$ cat src/rtl/snake_pkg.sv
// Shared direction codes, direction type and FSM state type for the snake head stepper.
// Latency: n/a (types and pure helper functions only).
// Backpressure: n/a.
package snake_pkg;

  typedef logic [2:0] dir_t;

  localparam dir_t DIR_NONE    = 3'b000;
  localparam dir_t DIR_UP      = 3'b001;
  localparam dir_t DIR_DOWN    = 3'b010;
  localparam dir_t DIR_LEFT    = 3'b011;
  localparam dir_t DIR_RIGHT   = 3'b100;
  localparam dir_t DIR_RESTART = 3'b111;

  typedef enum logic [1:0] {
    IDLE = 2'd0,
    RUN  = 2'd1,
    DEAD = 2'd2
  } state_t;

  // True for the four movement codes.
  function automatic logic is_move(dir_t d);
    return (d >= DIR_UP) && (d <= DIR_RIGHT);
  endfunction

  // Reverse direction; DIR_NONE for anything that is not a movement code.
  function automatic dir_t opposite(dir_t d);
    case (d)
      DIR_UP:    return DIR_DOWN;
      DIR_DOWN:  return DIR_UP;
      DIR_LEFT:  return DIR_RIGHT;
      DIR_RIGHT: return DIR_LEFT;
      default:   return DIR_NONE;
    endcase
  endfunction

endpackage

$ cat src/rtl/step_ticker.sv
// Movement tick divider: counts 0..TICK_DIV-1 and flags the terminal count.
// Latency: terminal is combinational from the count register, asserted once per TICK_DIV unheld clocks.
// Backpressure: hold freezes the count and masks terminal; clear forces the count to 0 and masks terminal.
// Ports: clk, rst_n (async active-low), clear, hold -> terminal.
module step_ticker #(
  parameter  int TICK_DIV = 25_000_000,
  localparam int CW       = $clog2(TICK_DIV)
) (
  input  logic clk,
  input  logic rst_n,
  input  logic clear,
  input  logic hold,
  output logic terminal
);

  localparam logic [CW-1:0] LAST = CW'(TICK_DIV - 1);

  logic [CW-1:0] cnt;

  assign terminal = !clear && !hold && (cnt == LAST);

  always_ff @(posedge clk or negedge rst_n) begin
    if (!rst_n) begin
      cnt <= '0;
    end else if (clear) begin
      cnt <= '0;
    end else if (!hold) begin
      cnt <= (cnt == LAST) ? '0 : cnt + CW'(1);
    end
  end

endmodule

$ cat src/rtl/snake_head_stepper.sv
// Snake head stepper: moves the head one grid cell every TICK_DIV clocks in the last accepted direction.
// Latency: head/step update TICK_DIV clocks after RUN entry or the previous step; restart takes effect on the next edge.
// Backpressure: none; pause freezes the tick counter but direction sampling and restart continue.
// Ports: clk, rst_n, dir_in[2:0], pause -> head_x, head_y, dir_cur[2:0], step, dead.
// Build option: define SNAKE_WRAP_EN to wrap the head around grid edges instead of dying on them.
module snake_head_stepper
  import snake_pkg::*;
#(
  parameter  int GRID_W   = 40,
  parameter  int GRID_H   = 30,
  parameter  int TICK_DIV = 25_000_000,
  localparam int XW       = $clog2(GRID_W),
  localparam int YW       = $clog2(GRID_H)
) (
  input  logic          clk,
  input  logic          rst_n,
  input  logic [2:0]    dir_in,
  input  logic          pause,
  output logic [XW-1:0] head_x,
  output logic [YW-1:0] head_y,
  output logic [2:0]    dir_cur,
  output logic          step,
  output logic          dead
);

  localparam logic [XW-1:0] X_MID = XW'(GRID_W / 2);
  localparam logic [YW-1:0] Y_MID = YW'(GRID_H / 2);
  localparam logic [XW-1:0] X_MAX = XW'(GRID_W - 1);
  localparam logic [YW-1:0] Y_MAX = YW'(GRID_H - 1);

  state_t        state;
  dir_t          pending;
  logic          term;
  logic          accept;
  dir_t          nd;
  logic [XW-1:0] nx;
  logic [YW-1:0] ny;
  logic          wall;

  // Counter only runs in RUN; a restart code clears it so a coincident terminal never fires.
  step_ticker #(.TICK_DIV(TICK_DIV)) u_ticker (
    .clk      (clk),
    .rst_n    (rst_n),
    .clear    ((state != RUN) || (dir_in == DIR_RESTART)),
    .hold     (pause),
    .terminal (term)
  );

  // Opposite is judged against the applied direction, so a U-turn cannot sneak in
  // via an intermediate pending code. A code accepted in the terminal cycle counts.
  always_comb begin
    accept = is_move(dir_in) && (dir_in != opposite(dir_cur));
    nd     = accept ? dir_in : pending;
    nx     = head_x;
    ny     = head_y;
    wall   = 1'b0;
    case (nd)
      DIR_UP: begin
        if (head_y == '0) begin
`ifdef SNAKE_WRAP_EN
          ny = Y_MAX;
`else
          wall = 1'b1;
`endif
        end else begin
          ny = head_y - YW'(1);
        end
      end
      DIR_DOWN: begin
        if (head_y == Y_MAX) begin
`ifdef SNAKE_WRAP_EN
          ny = '0;
`else
          wall = 1'b1;
`endif
        end else begin
          ny = head_y + YW'(1);
        end
      end
      DIR_LEFT: begin
        if (head_x == '0) begin
`ifdef SNAKE_WRAP_EN
          nx = X_MAX;
`else
          wall = 1'b1;
`endif
        end else begin
          nx = head_x - XW'(1);
        end
      end
      DIR_RIGHT: begin
        if (head_x == X_MAX) begin
`ifdef SNAKE_WRAP_EN
          nx = '0;
`else
          wall = 1'b1;
`endif
        end else begin
          nx = head_x + XW'(1);
        end
      end
      default: ;
    endcase
  end

  always_ff @(posedge clk or negedge rst_n) begin
    if (!rst_n) begin
      state   <= IDLE;
      head_x  <= X_MID;
      head_y  <= Y_MID;
      dir_cur <= DIR_NONE;
      pending <= DIR_NONE;
      step    <= 1'b0;
      dead    <= 1'b0;
    end else begin
      step <= 1'b0;
      if (dir_in == DIR_RESTART) begin
        state   <= IDLE;
        head_x  <= X_MID;
        head_y  <= Y_MID;
        dir_cur <= DIR_NONE;
        pending <= DIR_NONE;
        dead    <= 1'b0;
      end else begin
        case (state)
          IDLE: begin
            if (is_move(dir_in)) begin
              dir_cur <= dir_in;
              pending <= dir_in;
              state   <= RUN;
            end
          end
          RUN: begin
            if (term) begin
              dir_cur <= nd;
              pending <= nd;
              step    <= 1'b1;
              if (wall) begin
                // Head stays on the edge cell it tried to leave.
                dead  <= 1'b1;
                state <= DEAD;
              end else begin
                head_x <= nx;
                head_y <= ny;
              end
            end else if (accept) begin
              pending <= dir_in;
            end
          end
          DEAD:    ;
          default: state <= IDLE;
        endcase
      end
    end
  end

endmodule

$ cat config.mk
export PLATFORM = ihp-sg13g2
export DESIGN_NAME = snake_head_stepper
export DESIGN_NICKNAME = d
export VERILOG_FILES = /design/src/rtl/snake_pkg.sv /design/src/rtl/step_ticker.sv /design/src/rtl/snake_head_stepper.sv
export SDC_FILE = /design/constraint.sdc
export NUM_CORES = 1
export LEC_CHECK = 0
export ABC_AREA = 1
export BUFFER_PORTS_ARGS = -buffer_cell sg13g2_buf_2
export CORE_MARGIN = 18
export CORE_UTILIZATION = 55
export CTS_BUF_LIST = sg13g2_buf_8
export CTS_CLUSTER_SIZE = 4
export DETAILED_ROUTE_END_ITERATION = 7
export MAX_ROUTING_LAYER = Metal4
export PLACE_DENSITY = 0.85
export SETUP_SLACK_MARGIN = 0.4
export SLEW_MARGIN = 30
export SYNTH_ARGS = -nofsm -noshare
export SYNTH_HDL_FRONTEND = slang
export SYNTH_SLANG_ARGS = --single-unit
$ cat constraint.sdc
create_clock -name clk -period 2.1 [get_ports clk]
set_clock_uncertainty 0.05 [all_clocks]
set_input_delay 0 -clock clk [delete_from_list [all_inputs] [get_ports clk]]
set_output_delay 0 -clock clk [all_outputs]
set_load 0.01 [all_outputs]
==> summary.txt, run 1 <==
Status
  – Status: finished clean

Routing
  – Drt first pass iters: 5
  – Via count: 3,400
  – DRC viols: 0
  – DR WL/cell: about 24 µm
  – Final wirelength: 12,600 µm
  – Initial DRC count: 338
  – DRT antenna net count: 0
  – Vias per inst: 6.48

Power and ir drop
  – Total Power: 0.00290 W
  – Leak pwr: 203 nW
  – VDD IR-drop max: 5.44 mV
  – Power Density: between 400 and 500 nW/µm²

Finish
  – Post-layout util: 72.8%
  – Multi-input gate area: 2710 µm²
  – Reg area: 2260 µm²
  – Layout cell share with drive strength beyond 1: about 23%
  – Ant. Diodes: 0
  – # fillers: 363
  – Area Overhead vs Synth: 29.7%
  – Final net count: 526

Floorplanning
  – CORE AREA: 9030 µm²
  – N_taps: 0
  – Die Wd: 132 µm
  – Row count: 25
  – Die area: 17,400 µm²
  – Total I/O pin count: 22
  – Initial Util: approximately 56%
  – Die Y: 132 µm

Worst setup path
  – Flop2flop setup slack: between 0.08 and 0.09 ns
  – Worst R2R Path Depth: 18
  – Crit path max fanout: 5
  – Critical Path AT: 2.02 ns
  – Worst Setup EP: head_x[3]
  – Critical path type: flop to flop
  – R2r startpoint: dir_cur[2]
  – Worst Setup End Kind: flop
  – Req. time, crit path: around 2.1 ns
  – Crit path from: dir_cur[2]
  – Startpoint types: flop
  – Worst reg2reg path endpoint: head_x[3]

STA
  – Slew @ Worst Pin: 0.287 ns
  – Slew margin rel.: 88.6%
  – Final Critical Period: 2.02 ns
  – Fmax: 0.495 GHz
  – Max-fanout violation count: 0
  – RSZ-0062 raised after global routing: yes
  – Final worst-path cycle share: 96.1%
  – Final setup viols: 0
  – Max Slew Vio Count: 0
  – Final Hold Fails: 0
  – Post-route setup TNS: 0 ns

Yosys
  – Yosys reg bits: 46
  – Mapped Area: 5070 µm²
  – Synth warnings: 1
  – Syn avg cell area: ~13 µm²
  – Seq/Total Area, Yosys: roughly 44%
  – Synth unique cells: 28
  – Cell count after synthesis: 380
  – Synthesized Nets: 386

Placement
  – Final Wtd Congestion: 0.578
  – Port bufs: 21
  – Post-DP HPWL: approximately 7000 µm

Clock tree
  – CTS sink count: 46
  – CTS buffer count: 9
  – CTS Root Cell: buf_8
  – Latest clock arrival within the worst-skew pair: approximately 0.18 ns
  – CTS clk-pin slew, worst paths: about 0.03 ns
  – CTS H-tree lvls: 3
  – CTS tree: built
  – CTS max path bufs: 2

GRT
  – Metal4 Track Usage GR: 0.491%
  – Vias in the first global route: 2,896
  – GR Util Metal2: 24.2%
  – Gr usage total: 12.3%
  – Largest net degree at the start of global routing: 9
  – Grt Metal3 use: between 10% and 20%
  – Grt ovf: 0
  – First-pass GRT wire length: 17,800 µm
  – Initial antenna violation count: 0
  – Global routing's busiest layer: Metal2

Hold path
  – Worst Hold Class: primary input to async pin

Flow run
  – Total of max-cap violations: 0
[per-layer routing]
layer / vias to the layer above / wire [µm]
Metal5: - / 0
Metal4: 0 / 1720
Metal3: 269 / 4820
Metal2: 1542 / 6020
Metal1: 1589 / -
[kinds of logic (layout without fill, tap and decap cells)]
group / Yosys count / in the layout / share of synthesized area, %
AND/OR/NAND/NOR: 213 / 213 / 36.1
buffers and inverters: 56 / 201 / 6.27
AO/OA/AOI/OAI: 55 / 55 / 10.2
flip-flops: 46 / 46 / 44.5
XOR/XNOR: 10 / 10 / 2.87
[registers in the layout, indices dropped and copies added (netlist names)]
signal,flops
head_x,6
dir_cur,3
state,2
dead,1
u_ticker.cnt,25
step,1
pending,3
head_y,5
[timing repair]
| action | CTS | global route |
|---|---|---|
| resized for setup | 36 | 23 |
| pin swaps | 15 | 28 |
| setup endpoints to repair | 21 | 25 |
| endpoints found under the hold margin | 1 | 0 |
| setup buffers | 53 | 42 |
| hold buffers | 1 | 0 |
[cell type report]
class                   instances  area share (%)
inverters                      52            4.56
repair buffers                133            15.9
multi-input cells             278            41.3
flip-flops and latches         46            34.4
clock buffers                   9            3.23
clock inverters                 7           0.580
[synthesized netlist by cell type, drive strengths merged]
cell	count	area [µm²]
a21oi	26	236
a221oi	3	43.5
a22oi	2	21.7
and2	4	36.3
and3	2	25.4
and4	1	14.5
buf	4	30.8
dfrbpq	46	2250
inv	52	287
nand2	68	519
nand2b	7	63.5
nand3	26	236
nand3b	1	12.7
nand4	6	65.3
nor2	50	381
nor2b	8	76.2
nor3	28	261
nor4	11	131
o21ai	24	218
or2	1	9.07
xnor2	10	145
[cell usage in the layout, fill, tap and decap left out, types with 2 or more instances in the layout]
| master | count |
|---|---|
| a21oi_1 | 18 |
| a21oi_2 | 8 |
| a221oi_1 | 3 |
| a22oi_1 | 2 |
| and2_1 | 2 |
| and2_2 | 2 |
| and3_1 | 2 |
| buf_1 | 95 |
| buf_2 | 37 |
| buf_8 | 9 |
| dfrbpq_1 | 41 |
| dfrbpq_2 | 5 |
| inv_1 | 52 |
| inv_2 | 6 |
| nand2_1 | 41 |
| nand2_2 | 27 |
| nand2b_1 | 6 |
| nand3_1 | 26 |
| nand4_1 | 6 |
| nor2_1 | 35 |
| nor2_2 | 15 |
| nor2b_1 | 6 |
| nor2b_2 | 2 |
| nor3_1 | 21 |
| nor3_2 | 7 |
| nor4_1 | 9 |
| nor4_2 | 2 |
| o21ai_1 | 24 |
| xnor2_1 | 10 |
[how the worst min path moves through the flow]
stage / start / endpoint / slack (ns) / cells after the start
after CTS: rst_n / u_ticker.cnt[15] / 0.01 / 1
final: rst_n / u_ticker.cnt[15] / 0.01 / 1
after global placement: pause / u_ticker.cnt[1] / 0.16 / 3
after detailed placement: pause / u_ticker.cnt[1] / 0.16 / 3
after global routing: rst_n / u_ticker.cnt[15] / 0.01 / 1
after floorplan: rst_n / dead / 0.05 / 0
[report_power, final]
group	internal, W	switching [W]
combinational	0.000369	0.000573
clock	0.000325	0.000239
sequential	0.00133	0.0000618
total	0.00203	0.000873
[critical path: stages (launching register included)]
cell and delay, ns:
dfrbpq_2 0.22, inv_4 0.04, nand3_1 0.11, xnor2_1 0.14
nand3_1 0.19, nand2_2 0.09, nand2b_1 0.09, nand2_2 0.07
buf_1 0.08, buf_1 0.06, buf_1 0.08, nand3_1 0.14
a21oi_2 0.11, nand2_2 0.09, nand2_2 0.05, buf_1 0.09
nand2b_1 0.08, nand3_1 0.06, o21ai_1 0.05
[through the flow]
stage / hold WS [ns] / cell area (µm²) / setup slack (ns) / cells
floorplan: 0.0470 / 5100 / 0.344 / 380
global placement: 0.163 / 5380 / 0.163 / 413
detailed placement: 0.164 / 5380 / 0.111 / 413
CTS: 0.0136 / 6180 / 0.251 / 483
global route: 0.0119 / 6570 / -0.0503 / 525
finish: 0.0120 / 6570 / 0.0816 / 525
(Power assumes the default switching activity.)
==> run 2, diff against run 1 <==
- CELL_PAD_IN_SITES_DETAIL_PLACEMENT: unset -> 1
- CELL_PAD_IN_SITES_GLOBAL_PLACEMENT: unset -> 2
- CORE_UTILIZATION: 55 -> 39
- PLACE_DENSITY: 0.85 -> 0.92
==> run 2 against run 1 <==
Net effect:
- total power increased by 5.6%
- final area increased by 9.8%
- core utilization decreased by 15 points
- critical endpoint is now u_ticker.cnt[5]
==> summary.txt, run 2 (synthesized netlist as in run 1, its figures left out) <==
GRT
  – Vias in the first global route: about 3,400
  – Gr usage total: 12.1%
  – First-pass GRT wire length: 22,400 µm
  – Largest net degree at the start of global routing: 9
  – Grt ovf: 0
  – Initial antenna violation count: 0

Worst setup path
  – Worst R2R Path Depth: 24
  – Crit path max fanout: 3
  – CP max stage delay: approximately 0.21 ns
  – Critical path's slowest cell: dfrbpq_2
  – Worst Setup EP: u_ticker.cnt[5]
  – Crit path from: u_ticker.cnt[0]
  – Flop2flop setup slack: a little over 0.007 ns
  – CP Cell Sequence: nand2_2 > buf_1 > inv_2 > nand2_2 > buf_1 > buf_1 > buf_1 > buf_1 > buf_1 > buf_1 > buf_1 > buf_1 > buf_2 > buf_2 > buf_2 > buf_2 > buf_2 > buf_2 > buf_2 > nor2_2 > nand2_2 > nor2_2 > nor2_2 > nor3_1
  – R2r startpoint: u_ticker.cnt[0]
  – Startpoint types: flop
  – Worst Setup End Kind: flop
  – Req. time, crit path: 2.10 ns
  – Critical path type: flop to flop
  – Critical Path AT: 2.09 ns
  – Top delay family on crit path: buffers and inverters
  – Worst reg2reg path endpoint: u_ticker.cnt[5]
  – Cell count along the critical path: 24
  – Buffers plus inverters on the worst setup path: 17
  – Most Frequent Cell on Critical Path: buf_1

Finish
  – Final net count: 573
  – Most common cell after layout, fill and taps aside: buf_1
  – Most flop-heavy register: u_ticker.cnt
  – Flip-flop count of the largest register after layout: 25
  – Layout cell share with drive strength beyond 1: roughly a third
  – Layout Cell Area excl Fill: 7210 µm²
  – Area Overhead vs Synth: 42.3%
  – Ant. Diodes: 0
  – Top flop regs: u_ticker.cnt (25), head_x (6), head_y (5)
  – # fillers: 930
  – Post-route insts no fill: 572
  – Most frequent cells in the layout: buf_1 (113), buf_2 (59), inv_1 (49), dfrbpq_1 (41), nand2_2 (35)

STA
  – Slew @ Worst Pin: between 0.3 and 0.4 ns
  – Final Critical Period: 2.09 ns
  – Hold_ws: 0.00808 ns
  – Final setup viols: 0
  – Final Hold Fails: 0
  – Max-fanout violation count: 0
  – RSZ-0062 raised after global routing: yes
  – Slew margin rel.: 86.6%
  – Max Slew Vio Count: 0
  – Fmax: 0.478 GHz
  – Worst Setup Slack, final: between 0.007 and 0.008 ns
  – Final worst-path cycle share: 99.7%

Placement
  – Area after DPL: 5410 µm²
  – Post-DP HPWL: a little over 8000 µm
  – Final Wtd Congestion: 0.568
  – Port bufs: 21
  – Pre-CTS setup slack: 0.0711 ns
  – DP Cell Count: 417

Routing
  – DRT antenna net count: 0
  – Via count: about 3,600
  – Wire length on Metal3: 5990 µm
  – Drt first pass iters: 4
  – Metal4 WL: 1440 µm
  – DRC viols: 0
  – Final wirelength: 16,300 µm
  – Vias per inst: 6.22
  – Initial DRC count: 276
  – Wl on Metal2: 8910 µm
  – DR WL/cell: between 20 and 30 µm

Power and ir drop
  – Int Pwr: 0.00206 W
  – P_sw: ~0.0010 W
  – Comb power frac: 34.9%
  – VDD IR-drop max: 13.3 mV
  – Total Power: between 0.003 and 0.004 W
  – Clk pwr share: 19.3%
  – Switching share of power: 32.6%
  – Power Density: 425 nW/µm²
  – Seq pwr share: 45.7%
  – Leak pwr: 292 nW

Flow run
  – Total of max-cap violations: 0

Clock tree
  – CTS sink count: 46
  – CTS max path bufs: 2
  – CTS Root Cell: buf_8
  – CTS clk-pin slew, worst paths: 0.03 ns
  – Latest clock arrival within the worst-skew pair: 0.18 ns
  – CTS tree: built
  – CTS buffer count: 9
  – CTS H-tree lvls: 3

Floorplanning
  – Initial Util: 40.8%
  – Die Wd: 150 µm
  – Row count: 29
  – CORE AREA: 12,400 µm²
  – N_taps: 0
  – Die Y: 150 µm
  – Die area: 22,500 µm²
  – Total I/O pin count: 22

Status
  – Status: finished clean

Hold path
  – Worst Hold Class: primary input to async pin
## run 2: cell type report
cell class              count  area, µm²  area share, %
clock inverters             7       38.1          0.529
flip-flops and latches     46       2260           31.4
multi-input cells         278       2840           39.4
repair buffers            180       1540           21.3
inverters                  52        316           4.38
clock buffers               9        212           2.94
## run 2: power groups by stage
stage | registers, W | logic [W] | clock network, W
global route | 0.00141 | 0.00116 | 0.000634
CTS | 0.00138 | 0.000780 | 0.000576
finish | 0.00140 | 0.00107 | 0.000592
global placement | 0.00139 | 0.000605 | 0
floorplan | 0.00139 | 0.000426 | 0
detailed placement | 0.00139 | 0.000634 | 0
## run 2: worst min-delay path by stage
stage                             endpoint  slack (ns)  cells past startpoint
after global routing      u_ticker.cnt[11]       0.003                      1
after detailed placement              step         0.1                      2
final                      u_ticker.cnt[9]       0.008                      1
after floorplan                       dead        0.05                      0
after CTS                 u_ticker.cnt[11]        0.01                      1
after global placement                step         0.1                      2
## run 2: repair_timing
action / 4_1_cts / 5_1_grt
hold buffers: 1 / 0
endpoints found under the setup margin: 19 / 36
gates resized for setup: 49 / 80
endpoints found under the hold margin: 1 / 0
pin swaps: 22 / 39
setup buffers: 96 / 42
## run 2: per-layer routing
metal / vias up / global-route usage, % / part of all wire [%]
Metal5: - / - / 0
Metal4: 0 / 0.309 / 8.8
Metal3: 178 / 12.0 / 37
Metal2: 1698 / 23.9 / 55
Metal1: 1682 / - / -
## run 2: stage by stage
step                setup TNS [ns]  utilization, %
floorplan                        0               -
global placement                 0            43.6
detailed placement               0            43.6
CTS                              0            53.0
global route                 -2.11            58.1
finish                           0            58.1
==> run 3, diff against run 2 <==
- CORE_MARGIN: 18 -> unset
==> run 3 against run 2 <==
Net effect:
- total power down 8.1%
- die area down 1.3%
- global-route usage down 1.0 points
- count of clock-buffer cells in the layout unchanged
- final area down 6.8%
- worst setup slack better by 0.14 ns
- highest routed layer unchanged
==> summary.txt, run 3 (synthesized netlist as in run 1, its figures left out) <==
Hold path
  – Hold wc startpoint: dir_in[1]
  – Worst Hold Class: primary input to flop

Power and ir drop
  – Seq pwr share: 49.3%
  – Clk pwr share: a little over 20%
  – Power Density: 419 nW/µm²
  – VDD IR-drop max: 4.38 mV
  – Leak pwr: 326 nW
  – Switching share of power: 30.0%
  – Int Pwr: ~0.0020 W
  – P_sw: between 0.0008 and 0.0009 W
  – Comb power frac: 30.3%

Finish
  – Top flop regs: u_ticker.cnt (25), head_x (6), head_y (5)
  – Most frequent cells in the layout: buf_1 (95), inv_1 (49), dfrbpq_1 (41), buf_2 (40), nand2_1 (39)
  – Final net count: ~530
  – Post-route insts no fill: between 500 and 600
  – Layout cell share with drive strength beyond 1: 26.4%
  – Flip-flop count of the largest register after layout: 25
  – Most flop-heavy register: u_ticker.cnt
  – Area Overhead vs Synth: 32.6%
  – Most common cell after layout, fill and taps aside: buf_1
  – Ant. Diodes: 0

Clock tree
  – CTS max path bufs: 2
  – CTS H-tree lvls: 3
  – CTS sink count: 46
  – CTS tree: built
  – CTS clk-pin slew, worst paths: 0.03 ns
  – CTS buffer count: 9
  – Latest clock arrival within the worst-skew pair: 0.18 ns
  – CTS Root Cell: buf_8

Worst setup path
  – Crit path max fanout: 6
  – R2r startpoint: dir_cur[1]
  – Req. time, crit path: 2.09 ns
  – Critical path's slowest cell: dfrbpq_2
  – Most Frequent Cell on Critical Path: nand2_2
  – CP Cell Sequence: inv_1 > nand2_2 > nand4_1 > nand2_2 > nand3_1 > nand2_2 > nand2b_1 > nand2_2 > inv_4 > nor2_2 > nand2_2 > nor3_2 > nor2_2 > buf_1 > nand2_2 > nor2_2 > nor3_2 > nand2_1 > o21ai_1
  – CP max stage delay: between 0.2 and 0.25 ns
  – Critical path type: flop to flop
  – Crit path from: dir_cur[1]
  – Top delay family on crit path: simple AND/OR/NAND/NOR gates
  – Startpoint types: flop
  – Critical Path AT: 1.94 ns
  – Buffers plus inverters on the worst setup path: 3
  – Worst Setup End Kind: flop

STA
  – Post-route setup TNS: 0 ns
  – Final setup viols: 0
  – Fmax: 0.513 GHz
  – Final worst-path cycle share: between 90% and 100%
  – Slew @ Worst Pin: 0.352 ns
  – RSZ-0062 raised after global routing: yes
  – Max-fanout violation count: 0
  – Max Slew Vio Count: 0
  – Final Hold Fails: 0
  – Final Critical Period: 1.95 ns
  – Slew margin rel.: 85.9%

Placement
  – Final Wtd Congestion: 0.557
  – Port bufs: 21
  – DP Cell Count: 413
  – Post-DP HPWL: 8080 µm

Floorplanning
  – Initial Util: about two fifths
  – N_taps: 0
  – Die Y: approximately 150 µm
  – Total I/O pin count: 22
  – CORE AREA: 12,400 µm²
  – Die area: ~22,000 µm²
  – Die Wd: 149 µm
  – Row count: 29

GRT
  – Global routing's busiest layer: Metal2
  – Grt Metal3 use: 11.2%
  – Grt ovf: 0
  – Metal4 Track Usage GR: less than 1%
  – Gr usage total: 11.0%
  – Largest net degree at the start of global routing: 9
  – GR Util Metal2: 21.5%
  – Vias in the first global route: 3,200
  – First-pass GRT wire length: a little over 20,000 µm
  – Initial antenna violation count: 0

Status
  – Status: finished clean

Routing
  – DRT antenna net count: 0
  – Initial DRC count: 249
  – Via count: ~3,200
  – Vias per inst: about 6
  – Final wirelength: 13,000 µm
  – DR WL/cell: 24.4 µm
  – Drt first pass iters: 4
  – DRC viols: 0

Flow run
  – Total of max-cap violations: 0
## run 3: cell type report
class	count	area, µm²
Multi-Input combinational cell	278	2760
Fill cell	929	5700
Sequential cell	46	2260
Timing Repair Buffer	139	1130
Clock buffer	9	212
Inverter	52	308
Clock inverter	7	38.1
## run 3: per-stage QoR
stage / power [W] / setup WS (ns) / utilization [%] / hold WS (ns) / area, µm²
after floorplan: 0.00181 / 0.344 / - / 0.0470 / 5100
after global placement: 0.00199 / 0.101 / 43.3 / 0.0968 / 5380
after CTS: 0.00269 / 0.253 / 50.9 / 0.0933 / 6330
after global routing: 0.00296 / -0.0436 / 54.1 / 0.117 / 6720
final: 0.00281 / 0.149 / 54.1 / 0.0846 / 6720
after detailed placement: 0.00201 / 0.0451 / 43.3 / 0.0976 / 5380
## run 3: final timing paths
path | to | slack (ns) | depth (start not counted)
worst min-delay path | dir_cur[1] | 0.08 | 3
min in group asynchronous | step | 0.36 | 2
worst max register to register | state[1] | 0.15 | 19
worst max-delay path | state[1] | 0.15 | 19
max in group asynchronous | head_x[5] | 0.99 | 5
worst min register to register | dead | 0.23 | 2
## run 3: power by group through the flow
stage	Sequential, W	Combinational [W]	Clock (W)
global placement	0.00139	0.000600	0
global route	0.00140	0.000945	0.000616
floorplan	0.00139	0.000426	0
finish	0.00139	0.000853	0.000573
CTS	0.00138	0.000726	0.000577
detailed placement	0.00140	0.000617	0
## run 3: routing by layer
metal	vias up	part of all wire [%]	wire (µm)
Metal1	1594	-	-
Metal2	1513	57	7430
Metal3	70	40	5160
Metal4	0	3.0	383
Metal5	-	0	0
## run 3: worst register-to-register path: cells and delay by family, from the launching register on
kind / cells / stage delay, ns
simple gates: 15 / 1.31
flops: 1 / 0.21
buf+inv: 3 / 0.17
compound gates: 1 / 0.06
## run 3: repair_timing
item	in CTS	in global routing
hold buffers	2	0
resized for setup	32	50
pin swaps	14	28
setup buffers	73	27
setup endpoints to repair	19	32
hold endpoints to repair	2	0
